===== config.mk =====
export PLATFORM = asap7
export DESIGN_NAME = mem_arbiter
export DESIGN_NICKNAME = d
export VERILOG_FILES = /design/src/rtl/mem_arbiter.sv
export SDC_FILE = /design/constraint.sdc
export NUM_CORES = 1
export LEC_CHECK = 0
export BUFFER_PORTS_ARGS = -buffer_cell BUFx4_ASAP7_75t_R
export CAP_MARGIN = 15
export CORE_MARGIN = 1
export CORE_UTILIZATION = 46
export CORNER = WC
export CTS_CLUSTER_DIAMETER = 25
export DETAILED_ROUTE_END_ITERATION = 12
export GPL_TIMING_DRIVEN = 0
export PLACE_DENSITY_LB_ADDON = 0.08
export SLEW_MARGIN = 0
export SYNTH_ARGS = -nofsm -noshare
export SYNTH_HDL_FRONTEND = slang
export SYNTH_SLANG_ARGS = --single-unit

===== constraint.sdc =====
# times in ps, capacitances in fF
create_clock -name clk -period 350 [get_ports clk]
set_clock_uncertainty 10 [all_clocks]
set_input_delay 70 -clock clk [delete_from_list [all_inputs] [get_ports clk]]
set_output_delay 70 -clock clk [all_outputs]
set_load 5 [all_outputs]

===== src/rtl/mem_arbiter.sv =====
// Two-port round-robin arbiter in front of a single synchronous RAM port.
// Each access walks IDLE -> ISSUE -> DONE. Every output is registered
// except the read-data returns, which pass the RAM output straight through
// while the owner's ack is high.
module mem_arbiter #(
   parameter int         AW     = 9,
   parameter int         DW     = 16,
   parameter logic [1:0] MNONE  = 2'b00,
   parameter logic [1:0] MREAD  = 2'b01,
   parameter logic [1:0] MWRITE = 2'b10
) (
   input  logic          clk,
   input  logic          reset,
   input  logic [1:0]    cmd0,
   input  logic [AW-1:0] addr0,
   input  logic [DW-1:0] wdata0,
   output logic          ack0,
   output logic [DW-1:0] rdata0,
   input  logic [1:0]    cmd1,
   input  logic [AW-1:0] addr1,
   input  logic [DW-1:0] wdata1,
   output logic          ack1,
   output logic [DW-1:0] rdata1,
   output logic [1:0]    mem_cmd,
   output logic [AW-1:0] mem_addr,
   output logic [DW-1:0] mem_wdata,
   input  logic [DW-1:0] mem_rdata,
   output logic          busy,
   output logic          owner
);

   typedef enum logic [1:0] {S_IDLE, S_ISSUE, S_DONE} state_t;

   state_t        state_q, state_d;
   logic          owner_q, owner_d;
   logic          prio_q, prio_d;
   logic          rd_q, rd_d;
   logic [1:0]    mem_cmd_q, mem_cmd_d;
   logic [AW-1:0] mem_addr_q, mem_addr_d;
   logic [DW-1:0] mem_wdata_q, mem_wdata_d;
   logic          ack0_q, ack0_d;
   logic          ack1_q, ack1_d;
   logic          busy_q, busy_d;

   logic          req0, req1, win1;
   logic [1:0]    sel_cmd;

   // State register; reset abandons any access in flight.
   always_ff @(posedge clk or negedge reset) begin
      if (!reset) begin
         state_q     <= S_IDLE;
         owner_q     <= 1'b0;
         prio_q      <= 1'b0;
         rd_q        <= 1'b0;
         mem_cmd_q   <= MNONE;
         mem_addr_q  <= '0;
         mem_wdata_q <= '0;
         ack0_q      <= 1'b0;
         ack1_q      <= 1'b0;
         busy_q      <= 1'b0;
      end else begin
         state_q     <= state_d;
         owner_q     <= owner_d;
         prio_q      <= prio_d;
         rd_q        <= rd_d;
         mem_cmd_q   <= mem_cmd_d;
         mem_addr_q  <= mem_addr_d;
         mem_wdata_q <= mem_wdata_d;
         ack0_q      <= ack0_d;
         ack1_q      <= ack1_d;
         busy_q      <= busy_d;
      end
   end

   // Arbitration, next-state and next-output logic.
   always_comb begin
      state_d     = state_q;
      owner_d     = owner_q;
      prio_d      = prio_q;
      rd_d        = rd_q;
      mem_cmd_d   = mem_cmd_q;
      mem_addr_d  = mem_addr_q;
      mem_wdata_d = mem_wdata_q;
      ack0_d      = 1'b0;
      ack1_d      = 1'b0;
      busy_d      = busy_q;

      // 2'b11 is not a request; only MREAD/MWRITE compete.
      req0    = (cmd0 == MREAD) || (cmd0 == MWRITE);
      req1    = (cmd1 == MREAD) || (cmd1 == MWRITE);
      win1    = req1 && (!req0 || prio_q);
      sel_cmd = win1 ? cmd1 : cmd0;

      case (state_q)
         S_IDLE: begin
            mem_cmd_d = MNONE;
            if (req0 || req1) begin
               state_d     = S_ISSUE;
               owner_d     = win1;
               rd_d        = (sel_cmd == MREAD);
               mem_cmd_d   = sel_cmd;
               mem_addr_d  = win1 ? addr1 : addr0;
               mem_wdata_d = win1 ? wdata1 : wdata0;
               busy_d      = 1'b1;
            end
         end
         S_ISSUE: begin
            // RAM samples the command on this closing edge.
            state_d   = S_DONE;
            mem_cmd_d = MNONE;
            ack0_d    = !owner_q;
            ack1_d    = owner_q;
         end
         S_DONE: begin
            state_d = S_IDLE;
            busy_d  = 1'b0;
            prio_d  = !owner_q;
         end
         default: begin
            state_d   = S_IDLE;
            mem_cmd_d = MNONE;
            busy_d    = 1'b0;
         end
      endcase
   end

   assign mem_cmd   = mem_cmd_q;
   assign mem_addr  = mem_addr_q;
   assign mem_wdata = mem_wdata_q;
   assign ack0      = ack0_q;
   assign ack1      = ack1_q;
   assign busy      = busy_q;
   assign owner     = owner_q;

   // Registered RAM data arrives in DONE, exactly when the ack is high.
   assign rdata0 = (ack0_q && rd_q) ? mem_rdata : '0;
   assign rdata1 = (ack1_q && rd_q) ? mem_rdata : '0;

endmodule

== Word-level counts from Yosys, hierarchy flattened ==
Index checks and enable logic that the tools add are counted.

* Output and inout bits: 63
* Bits of input ports: 72
* Flip-flop bits (word level): 35

* Reductions and logical operators: 12
* Mux-type cells: 13
* Equal/unequal tests: 8
* Bitwise gates (word level): 1

{| class="wikitable"
|+ Operators with widths
! operator !! count
|-
| 16-bit 2-to-1 mux || 3
|-
| 9-bit 2-to-1 mux || 1
|-
| 2-bit by 1-bit equality test with 1-bit output (second input constant) || 4
|-
| 2-bit case mux with 2 select lines || 2
|-
| 2-bit equality test (second input constant) || 3
|-
| 2-bit 2-to-1 mux || 3
|-
| 1-bit logical OR || 4
|-
| 2-bit AND reduction || 2
|-
| 1-bit logical AND || 3
|-
| 1-bit 2-to-1 mux || 3
|-
| 1-bit zero test || 2
|-
| 2-bit zero test || 1
|-
| 2-bit != test (second input constant) || 1
|-
| 1-bit case mux with 2 select lines || 1
|-
| 1-bit NOT || 1
|}

== Logic depth before layout (Yosys ltp) ==
* Word-level depth: 8
* Depth in mapped cells: 6
* Mapped depth without buffers: 5

== Least setup slack after synthesis ==
No wires, ideal clock.

* Kind: register to register
* Start: register state_q[1]
* End: register mem_addr_q[8] (netlist: mem_addr[8])
* Setup time: 34.6 ps
* Path buffers: 2
* Stages on the path, launching flop included: 7
* Arrival time: 290.4 ps
* Setup slack: 15.0 ps
* Cell sequence: DFFASRHQNx1 > NAND2x1 > AO21x2 > INVx1 > BUFx6f > BUFx6f > OA22x2

* Cells in the longest elaborated chain, start to end: 2

{| class="wikitable"
|+ RTL lines
! element !! line !! text
|-
| start, declared || 34 || <nowiki>state_t state_q, state_d;</nowiki>
|-
| start signal, assigned || 62 || <nowiki>state_q <= state_d;</nowiki>
|-
| 2-bit zero test || 94 || <nowiki>case (state_q)</nowiki>
|-
| 2-bit AND reduction (no line) || -- ||
|-
| end signal, assigned || 67 || <nowiki>mem_addr_q <= mem_addr_d;</nowiki>
|-
| end, declared || 39 || <nowiki>logic [AW-1:0] mem_addr_q, mem_addr_d;</nowiki>
|}

Every way passes these cells.
A chain may end at the register's enable or synchronous reset.

== Final worst setup path ==
* Start: register rd_q
* End: output port rdata1[8]

* Cells in the longest elaborated chain, start to end: 2

{| class="wikitable"
|+ RTL lines
! element !! line !! text
|-
| start, declared || 37 || <nowiki>logic rd_q, rd_d;</nowiki>
|-
| start signal, assigned || 65 || <nowiki>rd_q <= rd_d;</nowiki>
|-
| 1-bit logical AND || 137 || <nowiki>assign rdata1 = (ack1_q && rd_q) ? mem_rdata : '0;</nowiki>
|-
| 16-bit 2-to-1 mux || 137 ||
|-
| end, declared || 23 || <nowiki>output logic [DW-1:0] rdata1,</nowiki>
|}

Every way passes these cells.

==> summary.md <==
| Metric | Value |
|---|---|
| Status | complete, but fails checks |
| Failing checks | negative setup slack |
| Fraction of the mapped netlist area in adder cells | 0 |
| M3 wire length | 437 um |
| Vias per cell | 5.855 |
| Fmax achieved | 2.301 GHz |
| Input/output buffers | 134 |
| Htree depth | 2 |
| Worst slack, placed | -29.72 ps |
| Synth Instances | 219 |
| Final nets | 482 |
| WL per Instance | 1.928 um |
| Via count | 2746 |
| Avg Cell Area, Syn | 0.1391 um2 |
| Main combinational cell family by area after synthesis | compound AO/OA/AOI/OAI gates |
| Crit Path Max Fanout | 6 |
| Leakage | 0.8329 uW |
| First-pass GRT wire length | 1354 um |
| Proportion of layout cells with a drive suffix above 1 | 0.6399 |
| Final min period | 434.6 ps |
| Area Overhead vs Synth | 74.02% |
| DRC errors left | 0 |
| Yosys warns | 1 |
| Initial drt markers | 30 |
| Setup Viol. Count Final | 33 |
| Tightest Pin Transition | 127.1 ps |
| Final HPWL DP | 630.8 um |
| Setup CP Type | flip-flop to primary output |
| Finished Core Util | 0.8361 |
| Largest net degree at the start of global routing | 36 |
| Core ar. | 63.42 um2 |
| XOR/XNOR Fraction of Synth Area | 0.01722 |
| Worst-skew pair later-pin latency | 78 ps |
| Fin area | 53.03 um2 |
| Remaining global-route overflow | 0 |
| Placed cell areas | 47.33 um2 |
| Number of global-route vias before repair | 2718 |
| Final worst slack | -84.60 ps |
| DIE AREA | 102.8 um2 |
| Complex-gate fraction of the synthesized area | 0.2402 |
| Number of CTS-inserted buffers | 5 |
| Total routed wirelength | 904 um |
| GRT Total Usage | 0.1064 |
| CP endpoint kind | primary output |
| Clk sinks | 35 |
| M4 Wirelength | 115 um |
| Clock root buffer | BUFx2 |
| Period utilization | 1.242 |
| Synthesized cell area | 30.47 um2 |
| Clock slew at reported path FFs | 55 ps |
| Gpl congestion | 0.5409 |
| VDD IR max | 3.846 mV |
| CP Launch Type | flip-flop |
| Unrepaired setup endpoints after global routing | yes |
| Initial Util | 0.4805 |
| Max-cap violations | 0 |
| DRT Pass-1 Iters | 3 |
| Synth cell types | 19 |
| Final hold vios | 0 |
| CTS tree | done |
| Crit path required time | 270 ps |
| Die Width | 10.14 um |
| Simple-Gate Fraction of Synth Area | 0.1923 |
| Final TNS setup | -2411 ps |
| Hold/Removal Path Class | primary input to asynchronous set/reset pin |
| Clock buffer depth | 2 |
| Cell Pwr Density | 13730 mW/mm2 |
| Number of diodes | 0 |
| Register area share after synthesis | 0.4354 |
| Chip Height | 10.14 um |
| Data arrival time of the worst path | 355 ps |
| Antenna viol nets, final | 0 |
| Max-slew headroom | 0.6029 |
| Slew Viols, Final | 0 |
| Flops & latches, synth | 35 |
| # rows | 29 |
| M2 wire length | 283 um |
| # IOs | 135 |
-- kinds of logic (layout without fill, tap and decap cells) --
family          count (synthesis)  after routing
other cells                     1             35
buf+inv                        49            207
compound gates                 64             64
flops                          35             35
xor+xnor                        3              3
simple gates                   67             67
-- what timing repair did --
| action | CTS | global route |
|---|---|---|
| gates resized for setup | 102 | 9 |
| setup buffers | 7 | 6 |
| pin swaps | 23 | 17 |
| endpoints found under the setup margin | 53 | 36 |
| hold endpoints to repair | 35 | 0 |
| hold buffers | 1 | 0 |
| gates cloned | 2 | 0 |
-- Yosys cell counts --
cell	count	area [um2]
NOR2x1	4	0.3499
OA22x2	26	3.791
AO21x2	2	0.2041
AO21x1	32	2.799
AOI211x1	1	0.1750
DFFASRHQNx1	35	13.27
AND2x2	60	5.249
XNOR2x1	2	0.3499
AND3x1	2	0.1750
BUFx2	2	0.1458
INVx1	37	1.618
BUFx3	4	0.3499
BUFx12f	4	1.050
TIEHIx1	1	0.04374
XOR2x1	1	0.1750
NAND2x1	1	0.08748
OA211x2	2	0.2333
AOI21x1	1	0.1166
BUFx6f	2	0.2916
-- worst max-delay path: stages, from the launching register on --
cell and delay [ps]:
DFFASRHQNx1 105, BUFx3 39, NOR2x2 31, BUFx6f 41, AND2x4 31, BUFx6f 28
-- sequential cells by signal, indices dropped and copies added (netlist names) --
| name | cells |
|---|---|
| rd_q | 1 |
| ack0 | 1 |
| prio_q | 1 |
| mem_cmd | 2 |
| mem_addr | 9 |
| mem_wdata | 16 |
| owner | 1 |
| ack1 | 1 |
| busy | 1 |
| state_q | 2 |
-- layout by cell type (no fill, tap or decap), drive strengths merged --
cell | synthesis | final
DFFASRHQN | 35 | 35
XNOR2 | 2 | 2
NAND2 | 1 | 1
AOI21 | 1 | 1
XOR2 | 1 | 1
AOI211 | 1 | 1
INV | 37 | 39
AND2 | 60 | 60
AND3 | 2 | 2
OA211 | 2 | 2
TIEHI | 1 | 35
BUF | 12 | 168
OA22 | 26 | 26
NOR2 | 4 | 4
AO21 | 34 | 34
-- final timing paths --
check / from / to / slack [ps] / depth (start not counted)
min in group clk: wdata0[9] / mem_wdata[9] / 47 / 3
max in group asynchronous: reset / mem_wdata[3] / 269 / 2
max reg2reg: state_q[0] / mem_wdata[3] / 8 / 6
min reg2reg: owner / ack1 / 89 / 2
min: reset / state_q[1] / 15 / 2
max: rd_q / rdata1[8] / -85 / 5
-- layer usage --
layer / vias to the layer above / part of all wire / track usage
M2: 1390 / 0.31 / 0.2096
M3: 237 / 0.48 / 0.2152
M7: - / 0 / 0
M6: 0 / 0 / 0
M5: 0 / 0.074 / 0.04734
M1: 1044 / - / -
M4: 75 / 0.13 / 0.04907
-- area by class of cell --
type	instances	area (um2)
Timing Repair Buffer	150	16.61
Multi-Input combinational cell	134	15.57
Sequential cell	35	13.27
Fill cell	280	10.40
Buffer	12	1.983
Tap cell	58	1.691
Inverter	37	1.633
Tie cell	35	1.531
Clock buffer	6	0.5686
Clock inverter	2	0.1750
-- metrics by stage --
step | cells | total power, uW | hold WS, ps
2_1_floorplan | 253 | 502.2 | 31.75
6_report | 469 | 728.2 | 15.06
3_5_place_dp | 445 | 632.4 | 92.44
5_1_grt | 469 | 751.0 | 13.76
4_1_cts | 463 | 720.4 | 16.53
3_3_place_gp | 445 | 629.6 | 92.00
-- where the power goes --
part           leakage [uW]  switching [uW]  internal (uW)
combinational         0.733             234            255
sequential           0.0877            16.9            165
clock                0.0118            33.5           23.4
total                 0.833             285            443
(Power assumes the default switching activity.)
